File: config.mk
export PLATFORM = ihp-sg13g2
export DESIGN_NAME = xgemac_tx_pkt_buffer
export DESIGN_NICKNAME = d
export VERILOG_FILES = /design/src/rtl/xgemac_tx_pkt_buffer.sv
export SDC_FILE = /design/constraint.sdc
export NUM_CORES = 1
export LEC_CHECK = 0
export BUFFER_PORTS_ARGS = -buffer_cell sg13g2_buf_1
export CORE_ASPECT_RATIO = 0.9
export CORE_MARGIN = 20
export CORE_UTILIZATION = 65
export CTS_CLUSTER_DIAMETER = 80
export DETAILED_ROUTE_END_ITERATION = 6
export GPL_ROUTABILITY_DRIVEN = 0
export PLACE_DENSITY = 0.87
export SLEW_MARGIN = 40
export SYNTH_ARGS = -nofsm -noshare
export SYNTH_HDL_FRONTEND = slang
export SYNTH_SLANG_ARGS = --single-unit
File: constraint.sdc
create_clock -name clk -period 4.8 [get_ports clk]
set_input_delay 0.24 -clock clk [delete_from_list [all_inputs] [get_ports clk]]
set_output_delay 0.24 -clock clk [all_outputs]
set_load 0.005 [all_outputs]
File: src/rtl/xgemac_tx_pkt_buffer.sv
// Transmit packet buffer in front of the 10G MAC: framing-checked ingress FIFO
// with cut-through or store-and-forward egress into a registered MAC interface.
module xgemac_tx_pkt_buffer #(
   parameter int DATA_WIDTH = 64,
   parameter int MOD_WIDTH  = 3,
   parameter int DEPTH      = 16,
   parameter int STORE_FWD  = 0
) (
   input  logic                  clk,
   input  logic                  rst,
   input  logic [DATA_WIDTH-1:0] in_data,
   input  logic                  in_val,
   input  logic                  in_sop,
   input  logic                  in_eop,
   input  logic [MOD_WIDTH-1:0]  in_mod,
   output logic                  in_ready,
   output logic [DATA_WIDTH-1:0] pkt_tx_data,
   output logic                  pkt_tx_val,
   output logic                  pkt_tx_sop,
   output logic                  pkt_tx_eop,
   output logic [MOD_WIDTH-1:0]  pkt_tx_mod,
   input  logic                  pkt_tx_full,
   output logic                  framing_err,
   output logic [31:0]           pkt_cnt,
   output logic [15:0]           err_cnt
);
   localparam int AW = $clog2(DEPTH);
   localparam logic [AW:0] FULL_CNT = (AW+1)'(DEPTH);

   typedef struct packed {
      logic [DATA_WIDTH-1:0] data;
      logic                  sop;
      logic                  eop;
      logic [MOD_WIDTH-1:0]  mod;
   } word_t;

   typedef enum logic {IN_IDLE, IN_PKT}   in_state_t;
   typedef enum logic {EG_IDLE, EG_XFER}  eg_state_t;

   word_t       mem [DEPTH];
   word_t       head;
   in_state_t   in_st, in_nxt;
   eg_state_t   eg_st, eg_nxt;
   logic [AW:0] wr_ptr, wr_vis, rd_ptr;
   logic [AW:0] fifo_count, vis_count, cpkt;
   logic        in_acc, wr_en, wr_sop, ferr_d, wr_eop_q;
   logic        start_ok, eligible, rd_en;

   assign fifo_count = wr_ptr - rd_ptr;
   assign vis_count  = wr_vis - rd_ptr;
   assign in_ready   = rst && (fifo_count < FULL_CNT);
   assign in_acc     = in_val && in_ready;
   assign head       = mem[rd_ptr[AW-1:0]];

   // Ingress framing: stray continuation words are dropped, nested sops are demoted.
   always_comb begin
      in_nxt = in_st;
      wr_en  = 1'b0;
      wr_sop = in_sop;
      ferr_d = 1'b0;
      if (in_acc) begin
         case (in_st)
            IN_IDLE: begin
               if (in_sop) begin
                  wr_en = 1'b1;
                  if (!in_eop) in_nxt = IN_PKT;
               end else begin
                  ferr_d = 1'b1;
               end
            end
            IN_PKT: begin
               wr_en  = 1'b1;
               wr_sop = 1'b0;
               ferr_d = in_sop;
               if (in_eop) in_nxt = IN_IDLE;
            end
            default: in_nxt = IN_IDLE;
         endcase
      end
   end

   always_ff @(posedge clk) begin
      if (wr_en)
         mem[wr_ptr[AW-1:0]] <= {in_data, wr_sop, in_eop, (in_eop ? in_mod : {MOD_WIDTH{1'b0}})};
   end

   // Egress sees writes one edge late (wr_vis), giving the two-edge fill latency;
   // a full FIFO with no complete packet starts anyway so store-and-forward cannot deadlock.
   always_comb begin
      start_ok = (STORE_FWD == 0) || (cpkt != '0) || (vis_count == FULL_CNT);
      eligible = (vis_count != '0) && ((eg_st == EG_XFER) || (head.sop && start_ok));
      rd_en    = eligible && !pkt_tx_full;
      eg_nxt   = eg_st;
      if (rd_en) eg_nxt = head.eop ? EG_IDLE : EG_XFER;
   end

   always_ff @(posedge clk or negedge rst) begin
      if (!rst) begin
         in_st       <= IN_IDLE;
         eg_st       <= EG_IDLE;
         wr_ptr      <= '0;
         wr_vis      <= '0;
         rd_ptr      <= '0;
         wr_eop_q    <= 1'b0;
         cpkt        <= '0;
         framing_err <= 1'b0;
         err_cnt     <= '0;
         pkt_cnt     <= '0;
         pkt_tx_val  <= 1'b0;
         pkt_tx_data <= '0;
         pkt_tx_sop  <= 1'b0;
         pkt_tx_eop  <= 1'b0;
         pkt_tx_mod  <= '0;
      end else begin
         in_st       <= in_nxt;
         eg_st       <= eg_nxt;
         wr_vis      <= wr_ptr;
         wr_eop_q    <= wr_en && in_eop;
         framing_err <= ferr_d;
         if (wr_en) wr_ptr <= wr_ptr + 1'b1;
         if (rd_en) rd_ptr <= rd_ptr + 1'b1;
         if (ferr_d && err_cnt != 16'hFFFF) err_cnt <= err_cnt + 16'd1;
         if (pkt_tx_val && pkt_tx_eop) pkt_cnt <= pkt_cnt + 32'd1;
         // cpkt counts complete packets whose eop is already visible to egress
         case ({wr_eop_q, rd_en && head.eop})
            2'b10:   cpkt <= cpkt + 1'b1;
            2'b01:   cpkt <= cpkt - 1'b1;
            default: cpkt <= cpkt;
         endcase
         pkt_tx_val  <= rd_en;
         pkt_tx_data <= rd_en ? head.data : '0;
         pkt_tx_sop  <= rd_en && head.sop;
         pkt_tx_eop  <= rd_en && head.eop;
         pkt_tx_mod  <= rd_en ? head.mod : '0;
      end
   end
endmodule

==> impl_metrics.py, run 1 <==
metrics = {
    "power": {
        "ir_drop_uv": 18000,
        "p_seq_share_pct": 55.8,
        "switchingPower_mw": 5.66,
        "swShare_pct": 17.3,
        "p_leak_nw": 3170,
        "clkPwrFrac_pct": 28.9,
        "power_frac_comb_pct": 15.4,
        "power_density_nw_per_um2": 273,
        "p_int_mw": 27.0,
    },
    "grt": {
        "grt_pass1_wl_um": 272000,
        "grt_pass1_vias": 34169,
        "grt_max_degree": 17,
        "grt_usage_pct": 12.2,
        "overflow": 0,
        "antenna_found_initial": 0,
    },
    "cells_and_area": {
        "layout-drive-gt1-share_pct": 4.36,
        "final_common_cell": "dfrbpq_1",
        "diodes": 0,
        "fin_util_pct": 77.6,
        "synthToLayoutAreaGrowth_pct": 17.8,
        "layout_common_cells": "dfrbpq_1 (1240), tiehi (1104), mux2_1 (1058)",
        "fin_nets": 5118,
        "layout.cells.non_filler": 5050,
    },
    "sta": {
        "fmax_mhz": 304,
        "finalSetupTns_ns": 0,
        "rsz0062_at_grt": "false",
        "period_share_pct": 68.4,
        "clock_skew_ns": 0.0199,
        "setup_slack_ns": 1.51,
        "min_period_ns": 3.29,
        "finalSetupViolations": 0,
        "max_slew.worst_pin.slew_ns": 1.02,
        "drv_fanout": 1,
        "slew_viol_final": 0,
        "hold_viol_final": 0,
        "slew_headroom_pct": 59.3,
    },
    "synthesis": {
        "synth_ff_type": "dfrbpq_1",
        "netlist_area_sq_um": 102000,
        "synth-seq-area-share_pct": 59.7,
        "ys_ff_latch": 1240,
        "syn_inst": 3458,
        "ys_types": 32,
        "yosysWarnings": 1,
        "synth_area_per_cell_sq_um": 29.4,
    },
    "floorplanning": {
        "ios": 193,
        "nWellTaps": 0,
        "die_w_um": 457,
        "die_y_um": 415,
        "placeableCoreArea_sq_um": 154000,
        "die-area_sq_um": 190000,
        "initial_utilization_pct": 65.9,
        "rows": 98,
    },
    "worst_setup_path": {
        "path_common_cell": "buf_1",
        "crit_required_ns": 5.08,
        "path_delay_family": "buffers and inverters",
        "cp_slowest_stage_delay_ns": 0.91,
        "slowest_stage": "nand4_1",
        "cp_max_fo": 8,
        "path_cells": "inv_1, buf_1, nor3_1, xnor2_1, nand4_1, buf_1, buf_1, mux2_1",
        "start_kind": "flop",
        "crit_path_end_kind": "flop",
        "cp_num_buf_inv": 4,
        "path_class": "reg2reg",
        "reg2reg_slack_ns": 1.51,
        "cp.arrival_ns": 3.57,
    },
    "status": {
        "status": "complete, but fails checks",
        "violations": "max-fanout violations",
    },
    "drt": {
        "wl_um": 182000,
        "drt_iter0_drc": 1503,
        "dr.pass1.iters": 4,
        "viasPerCell": 6.25,
        "wl_per_cell_um": 36.1,
        "final_antenna_net_count": 0,
        "vias": 31554,
        "drc_errors": 0,
    },
    "placed_design": {
        "hpwl_um": 131000,
        "place_inst": 4806,
        "pre_cts_slack_ns": 1.63,
        "numPortBuffers": 192,
    },
    "clocking": {
        "clock_latency_ns": 0.42,
        "cts_tree": "done",
        "clock_path_buffers": 4,
        "root_buffer": "buf_16",
        "path_clk_slew_ns": 0.02,
        "cts_num_sinks": 1240,
        "cts_setup_buffers": 0,
        "cts_buffers": 205,
        "htree_levels": 5,
    },
    "min_path": {
        "hp-class": "in2reg",
    },
    "run": {
        "cap_violations": 0,
    },
}
## kinds of logic after synthesis
| logic type | synth area share [%] |
|---|---|
| compound gates | 0.621 |
| xor+xnor | 0.928 |
| buf+inv | 4.70 |
| flops | 59.7 |
| mux | 31.7 |
| other cells | 0.00714 |
| simple gates | 2.29 |
## metal layers
metal   part of all wire [%]  wire length (um)  track usage, %
Metal5                0.0060                11               0
Metal4                   2.0              3730           0.306
Metal3                    43             79300            19.2
Metal2                    54             99400            30.5
## area by class of cell
| class | count | area [sq um] |
|---|---|---|
| flip-flops and latches | 1240 | 60700 |
| clock inverters | 3 | 25.4 |
| clock buffers | 209 | 9480 |
| fillers | 5043 | 34600 |
| repair buffers | 686 | 5270 |
| multi-input cells | 1794 | 36200 |
| tie cells | 1104 | 8010 |
| inverters | 14 | 76.2 |
## registers in the layout, summed over array words and instances, names as in the netlist
| register | cells |
|---|---|
| eg_st | 1 |
| err_cnt | 16 |
| framing_err | 1 |
| in_st | 1 |
| mem | 1104 |
| pkt_cnt | 32 |
| pkt_tx_data | 64 |
| pkt_tx_eop | 1 |
| pkt_tx_mod | 3 |
| pkt_tx_sop | 1 |
| pkt_tx_val | 1 |
| rd_ptr | 5 |
| wr_ptr | 5 |
| wr_vis | 5 |
## worst reg2reg max path: cells and delay by family, from the launching register on
family | cells | stage delay [ns]
simple gates | 2 | 1.07
buf+inv | 4 | 1.32
mux | 1 | 0.19
flops | 1 | 0.26
xor+xnor | 1 | 0.31
## power by group through the flow
stage | Sequential [mW] | Combinational, mW | Clock, mW
global placement | 18.2 | 4.81 | 0
detailed placement | 18.3 | 4.92 | 0
finish | 18.2 | 5.03 | 9.44
CTS | 18.2 | 4.99 | 9.45
floorplan | 17.9 | 4.34 | 0
global route | 18.4 | 5.30 | 9.81
## repair_timing
item | in CTS | in global routing
endpoints found under the hold margin | 41 | 10
hold buffers | 29 | 3
gates resized for setup | 0 | 0
## through the flow
step,total power [mW],hold slack [ns],area (sq um)
2_1_floorplan,22.3,0.195,110000
3_3_place_gp,23.0,0.231,110000
3_5_place_dp,23.2,0.231,110000
4_1_cts,32.7,0.00316,120000
5_1_grt,33.5,0.00277,120000
6_report,32.7,0.0795,120000
## synthesized netlist by cell type, types with 7 or more instances
cell type | n | area share (%)
nand4_1 | 27 | 0.29
mux4_1 | 343 | 13
nor2_1 | 15 | 0.11
inv_1 | 14 | 0.075
dfrbpq_1 | 1240 | 60
buf_2 | 19 | 0.17
xor2_1 | 21 | 0.30
and4_1 | 7 | 0.10
nor2b_1 | 76 | 0.68
buf_4 | 73 | 1.0
mux2_1 | 1058 | 19
xnor2_1 | 44 | 0.63
nand3_1 | 21 | 0.19
buf_8 | 58 | 1.3
nand2_1 | 76 | 0.54
and2_1 | 14 | 0.12
nor3_1 | 10 | 0.089
a21oi_1 | 9 | 0.080
o21ai_1 | 55 | 0.49
buf_1 | 253 | 1.8
## path summary, 6_finish.rpt
path / endpoint / startpoint / cells past startpoint
worst max register to register: mem[9][44]$_DFFE_PP_ / rd_ptr[3]$_DFFE_PN0P_ / 8
worst min register to register: wr_vis[4]$_DFF_PN0_ / wr_ptr[4]$_DFFE_PN0P_ / 0
worst max-delay path: mem[9][44]$_DFFE_PP_ / rd_ptr[3]$_DFFE_PN0P_ / 8
max in group asynchronous: pkt_tx_data[48]$_DFF_PN0_ / rst / 8
worst min-delay path: mem[2][47]$_DFFE_PP_ / in_data[42] / 2
min in group asynchronous: pkt_cnt[19]$_DFFE_PN0P_ / rst / 1
No activity file was read; power rests on OpenSTA's default activity.
==> run 2, diff against run 1 <==
--- a/config.mk
+++ b/config.mk
@@ -8,11 +8,11 @@
 export BUFFER_PORTS_ARGS = -buffer_cell sg13g2_buf_1
 export CORE_ASPECT_RATIO = 0.9
 export CORE_MARGIN = 20
-export CORE_UTILIZATION = 65
+export CORE_UTILIZATION = 61
 export CTS_CLUSTER_DIAMETER = 80
 export DETAILED_ROUTE_END_ITERATION = 6
 export GPL_ROUTABILITY_DRIVEN = 0
-export PLACE_DENSITY = 0.87
+export PLACE_DENSITY = 0.82
 export SLEW_MARGIN = 40
 export SYNTH_ARGS = -nofsm -noshare
 export SYNTH_HDL_FRONTEND = slang
==> constraint.sdc (replaced) <==
create_clock -name clk -period 3.4 [get_ports clk]
set_input_delay 0.17 -clock clk [delete_from_list [all_inputs] [get_ports clk]]
set_output_delay 0.17 -clock clk [all_outputs]
set_load 0.005 [all_outputs]
==> run 2 against run 1 <==
The run still ends with max-fanout violations unresolved. Cell area is 0.66% higher. Cell count is 1.1% higher. Sequential share of layout area is 0.33 points lower. Critical endpoint is now mem[11][18]$_DFFE_PP_.
==> impl_metrics.py, run 2 (synthesized netlist as in run 1, its figures left out) <==
metrics = {
    "cells_and_area": {
        "final_design_area_no_fill_sq_um": 121000,
        "largest_register_ffs": 1104,
        "layout-drive-gt1-share_pct": 5.07,
        "seq_area_sq_um": 60700,
        "synthToLayoutAreaGrowth_pct": 18.6,
        "layout_common_cells": "dfrbpq_1 (1240), tiehi (1104), mux2_1 (1058)",
        "diodes": 0,
        "fillerInstances": 6014,
        "layout.cells.non_filler": 5104,
        "final_common_cell": "dfrbpq_1",
        "fin_nets": 5172,
        "multi_input_area_sq_um": 36200,
    },
    "drt": {
        "dr.pass1.iters": 4,
        "wl_per_cell_um": 35.2,
        "drt_iter0_drc": 1295,
        "wl_um": 179000,
        "drc_errors": 0,
        "vias": 31172,
        "viasPerCell": 6.11,
        "final_antenna_net_count": 0,
    },
    "clocking": {
        "cts_resized": 0,
        "cts_buffers": 205,
        "cts_num_sinks": 1240,
        "cts_tree": "done",
        "cts_hold_buf": 58,
        "clock_latency_ns": 0.41,
        "root_buffer": "buf_16",
        "clock_path_buffers": 4,
        "cts_setup_buffers": 0,
        "path_clk_slew_ns": 0.03,
        "htree_levels": 5,
    },
    "grt": {
        "grt_usage_pct": 11.4,
        "antenna_found_initial": 1,
        "grt_pass1_wl_um": 269000,
        "grt_max_degree": 17,
        "grt_pass1_vias": 34251,
        "overflow": 0,
    },
    "sta": {
        "period_share_pct": 77.5,
        "slew_viol_final": 0,
        "clock_skew_ns": 0.0106,
        "hold_slack_ns": 0.0801,
        "hold_viol_final": 0,
        "min_period_ns": 2.63,
        "rsz0062_at_grt": "false",
        "slew_headroom_pct": 70.3,
        "max_slew.worst_pin.slew_ns": 0.744,
        "finalSetupViolations": 0,
        "fmax_mhz": 380,
        "setup_slack_ns": 0.766,
        "finalSetupTns_ns": 0,
        "drv_fanout": 1,
    },
    "floorplanning": {
        "placeableCoreArea_sq_um": 164000,
        "die_w_um": 470,
        "ios": 193,
        "rows": 101,
        "die-area_sq_um": 201000,
        "initial_utilization_pct": 61.9,
        "die_y_um": 427,
        "nWellTaps": 0,
    },
    "worst_setup_path": {
        "start_kind": "flop",
        "endpoint": "mem[11][18]$_DFFE_PP_",
        "rr_worst_depth": 8,
        "regToRegEndpoint": "mem[11][18]$_DFFE_PP_",
        "cp.arrival_ns": 2.92,
        "reg2reg_slack_ns": 0.77,
        "crit_start": "rd_ptr[2]$_DFFE_PN0P_",
        "path_class": "reg2reg",
        "crit_path_end_kind": "flop",
        "timing.rr.start": "rd_ptr[2]$_DFFE_PN0P_",
        "crit_required_ns": 3.69,
        "cp_max_fo": 8,
    },
    "power": {
        "ir_drop_uv": 7330,
        "power_density_nw_per_um2": 383,
        "p_leak_nw": 3690,
    },
    "placed_design": {
        "hpwl_um": 131000,
        "place_inst": 4834,
        "numPortBuffers": 192,
        "placement.cell_area_sq_um": 110000,
        "pre_cts_slack_ns": 0.859,
    },
    "run": {
        "cap_violations": 0,
    },
    "min_path": {
        "hp-class": "in2reg",
        "worstHoldStart": "in_data[44]",
    },
    "status": {
        "status": "complete, but fails checks",
        "violations": "max-fanout violations",
    },
}
[run 2: changes by cell type in the layout (fill, tap and decap cells not counted), sizes merged]
cell | previous run | this run
buf | 863 | 892
inv | 17 | 16
dlygate4sd3 | 32 | 58
[run 2: area by class of cell]
cell class                 instances  area share, %
inverter                          14         0.0632
tie                             1104           6.64
sequential                      1240           50.4
clock inverter                     2        0.00903
timing repair buffer             740           5.01
multi-input combinational       1794           30.0
clock buffer                     210           7.90
[run 2: critical path, stage by stage (launching register included)]
cell and delay [ns]:
dfrbpq_1 0.25, buf_1 0.20, a221oi_1 0.17, nor3_1 0.14
xnor2_1 0.32, nand4_1 0.71, buf_4 0.28, buf_1 0.24
mux2_1 0.19
[run 2: metal layers]
metal / GRT usage, % / routed length (um) / vias to the layer above
Metal2: 27.3 / 95000 / 14573
Metal4: 0.285 / 3230 / 10
Metal1: - / - / 16177
Metal3: 18.6 / 81200 / 412
Metal5: 0 / 32 / -
[run 2: worst min-delay path by stage]
stage	to	depth (start not counted)	slack [ns]
floorplan	wr_vis[0]$_DFF_PN0_	0	0.20
global placement	wr_vis[4]$_DFF_PN0_	0	0.23
detailed placement	wr_vis[4]$_DFF_PN0_	0	0.23
CTS	wr_ptr[0]$_DFFE_PN0P_	4	0.02
global route	mem[2][49]$_DFFE_PP_	2	0.03
finish	mem[0][49]$_DFFE_PP_	2	0.08
[run 2: power breakdown]
group | total, mW | switching (mW) | internal (mW)
logic | 7.07 | 2.28 | 4.79
registers | 25.7 | 1.25 | 24.5
clock network | 13.4 | 4.37 | 8.98
[run 2: through the flow]
stage / total power [mW] / utilization, %
floorplan: 31.5 / -
global placement: 32.6 / 67.1
detailed placement: 32.8 / 67.1
CTS: 46.2 / 73.4
global route: 47.4 / 73.4
finish: 46.2 / 73.4
==> run 3, diff against run 2 <==
--- a/config.mk
+++ b/config.mk
@@ -8,11 +8,11 @@
 export BUFFER_PORTS_ARGS = -buffer_cell sg13g2_buf_1
 export CORE_ASPECT_RATIO = 0.9
 export CORE_MARGIN = 20
-export CORE_UTILIZATION = 61
+export CORE_UTILIZATION = 55
 export CTS_CLUSTER_DIAMETER = 80
 export DETAILED_ROUTE_END_ITERATION = 6
 export GPL_ROUTABILITY_DRIVEN = 0
-export PLACE_DENSITY = 0.82
+export PLACE_DENSITY = 0.78
 export SLEW_MARGIN = 40
 export SYNTH_ARGS = -nofsm -noshare
 export SYNTH_HDL_FRONTEND = slang
==> constraint.sdc (replaced) <==
create_clock -name clk -period 2.4 [get_ports clk]
set_input_delay 0.12 -clock clk [delete_from_list [all_inputs] [get_ports clk]]
set_output_delay 0.12 -clock clk [all_outputs]
set_load 0.005 [all_outputs]
==> run 3 against run 2 <==
The flow still finishes with violations (max-fanout violations). Sequential power rose by 42%. Flip-flop and latch count did not move. Clock power rose by 42%. Global-route usage fell by 0.81 points. Non-clock buffer count rose by 32. Combinational power rose by 43%. Wire length rose by 2.4%. Setup slack got worse by 0.56 ns. Via count fell by 0.80%. Sequential share of layout area fell by 0.22 points. Core utilization fell by 7.4 points. Fmax rose by 20%. Critical path type unchanged. Critical endpoint is now mem[15][61]$_DFFE_PP_. Highest routed layer unchanged.
==> impl_metrics.py, run 3 (synthesized netlist as in run 1, its figures left out) <==
metrics = {
    "power": {
        "p_seq_share_pct": 55.6,
        "ir_drop_uv": 10500,
        "power_density_nw_per_um2": 541,
        "clkPwrFrac_pct": 29.1,
        "swShare_pct": 17.2,
        "total_power_mw": 65.5,
        "power_frac_comb_pct": 15.4,
        "p_leak_nw": 4820,
        "switchingPower_mw": 11.3,
        "p_int_mw": 54.3,
    },
    "worst_setup_path": {
        "timing.rr.start": "rd_ptr[1]$_DFFE_PN0P_",
        "regToRegEndpoint": "mem[15][61]$_DFFE_PP_",
        "cp.arrival_ns": 2.49,
        "crit_path_end_kind": "flop",
        "path_class": "reg2reg",
        "crit_required_ns": 2.69,
        "endpoint": "mem[15][61]$_DFFE_PP_",
        "crit_start": "rd_ptr[1]$_DFFE_PN0P_",
        "cp_max_fo": 8,
        "start_kind": "flop",
        "reg2reg_slack_ns": 0.21,
        "rr_worst_depth": 8,
    },
    "status": {
        "status": "complete, but fails checks",
        "violations": "max-fanout violations",
    },
    "drt": {
        "drc_errors": 0,
        "dr.pass1.iters": 4,
        "drt_iter0_drc": 1227,
        "viasPerCell": 6.02,
        "vias": 30924,
        "wl_per_cell_um": 35.8,
        "wl_um": 184000,
        "final_antenna_net_count": 0,
    },
    "grt": {
        "grt_usage_pct": 10.5,
        "grt_max_degree": 17,
        "grt_util_metal3_pct": 17.8,
        "grt_pass1_vias": 34131,
        "grt_pass1_wl_um": 272000,
        "overflow": 0,
        "top_usage_layer": "Metal2",
        "antenna_found_initial": 4,
        "grt_use_metal4_pct": 0.103,
        "grt_use_metal2_pct": 24.9,
    },
    "cells_and_area": {
        "multi_input_area_sq_um": 36200,
        "largest_register_ffs": 1104,
        "fin_util_pct": 66.1,
        "layout_common_cells": "dfrbpq_1 (1240), tiehi (1104), mux2_1 (1058)",
        "layout.cells.non_filler": 5137,
        "synthToLayoutAreaGrowth_pct": 19.1,
        "fillerInstances": 7661,
        "fin_nets": 5205,
        "final_common_cell": "dfrbpq_1",
        "seq_area_sq_um": 60700,
        "final_design_area_no_fill_sq_um": 121000,
        "diodes": 0,
        "layout-drive-gt1-share_pct": 6.00,
    },
    "sta": {
        "rsz0062_at_grt": "true",
        "drv_fanout": 1,
        "setup_slack_ns": 0.208,
        "hold_viol_final": 0,
        "max_slew.worst_pin.slew_ns": 0.589,
        "hold_slack_ns": 0.0812,
        "clock_skew_ns": 0.0145,
        "finalSetupViolations": 0,
        "fmax_mhz": 456,
        "min_period_ns": 2.19,
        "slew_viol_final": 0,
        "finalSetupTns_ns": 0,
        "slew_headroom_pct": 76.5,
        "period_share_pct": 91.3,
    },
    "clocking": {
        "clock_path_buffers": 4,
        "cts_buffers": 206,
        "clock_latency_ns": 0.42,
        "cts_tree": "done",
        "root_buffer": "buf_16",
        "htree_levels": 5,
        "cts_num_sinks": 1240,
        "path_clk_slew_ns": 0.02,
    },
    "floorplanning": {
        "die-area_sq_um": 221000,
        "die_y_um": 448,
        "ios": 193,
        "die_w_um": 493,
        "nWellTaps": 0,
        "placeableCoreArea_sq_um": 183000,
        "rows": 107,
        "initial_utilization_pct": 55.5,
    },
    "run": {
        "cap_violations": 0,
    },
    "placed_design": {
        "place_inst": 4858,
        "hpwl_um": 135000,
        "pre_cts_slack_ns": 0.233,
        "placement.cell_area_sq_um": 110000,
        "numPortBuffers": 192,
    },
    "min_path": {
        "hp-class": "in2reg",
    },
}
==> run 3: cell count changes in the layout (fill, tap and decap cells not counted), moves of 2 or more <==
cell | before | now
buf_2 | 35 | 63
buf_4 | 6 | 21
inv_2 | 0 | 2
buf_8 | 2 | 4
buf_1 | 639 | 621
dlygate4sd3_1 | 58 | 63
inv_1 | 16 | 14
==> run 3: final cells by class <==
class / instances / share of cell area (%)
Tie cell: 1104 / 6.62
Clock inverter: 2 / 0.0120
Inverter: 14 / 0.0629
Sequential cell: 1240 / 50.2
Clock buffer: 211 / 7.90
Multi-Input combinational cell: 1794 / 29.9
Timing Repair Buffer: 772 / 5.37
==> run 3: power groups by stage <==
stage,logic [mW],clock network (mW),registers [mW]
global placement,9.71,0,36.5
CTS,10.0,19.1,36.4
detailed placement,9.89,0,36.6
global route,10.7,19.8,36.8
floorplan,8.69,0,35.9
finish,10.1,19.0,36.4
==> run 3: how the worst min path moves through the flow <==
stage | slack, ns | from | endpoint | cells after the start
after floorplan | 0.20 | wr_ptr[0]$_DFFE_PN0P_ | wr_vis[0]$_DFF_PN0_ | 0
after global placement | 0.23 | wr_ptr[4]$_DFFE_PN0P_ | wr_vis[4]$_DFF_PN0_ | 0
after detailed placement | 0.25 | wr_ptr[4]$_DFFE_PN0P_ | wr_vis[4]$_DFF_PN0_ | 0
after CTS | 0.001 | in_data[38] | mem[0][43]$_DFFE_PP_ | 3
after global routing | 0.006 | in_data[55] | mem[3][60]$_DFFE_PP_ | 3
final | 0.08 | in_data[45] | mem[14][50]$_DFFE_PP_ | 3
==> run 3: repair_timing <==
action / 4_1_cts / 5_1_grt
endpoints found under the hold margin: 270 / 1
endpoints found under the setup margin: 0 / 28
hold buffers: 62 / 1
resized for setup: 0 / 1
setup buffers: 0 / 3
==> run 3: critical path: stages (launching register included) <==
cell      delay (ns)
dfrbpq_1        0.23
nand2b_1        0.12
a221oi_1        0.25
nor3_1          0.09
xnor2_1         0.29
nand4_1         0.35
buf_1           0.28
buf_1           0.25
mux2_1          0.19
==> run 3: routing by layer <==
layer	share of wire (%)	up-vias	routed length (um)
Metal1	-	16243	-
Metal2	53	14324	96700
Metal3	46	355	84500
Metal4	1.4	2	2600
Metal5	0.011	-	21
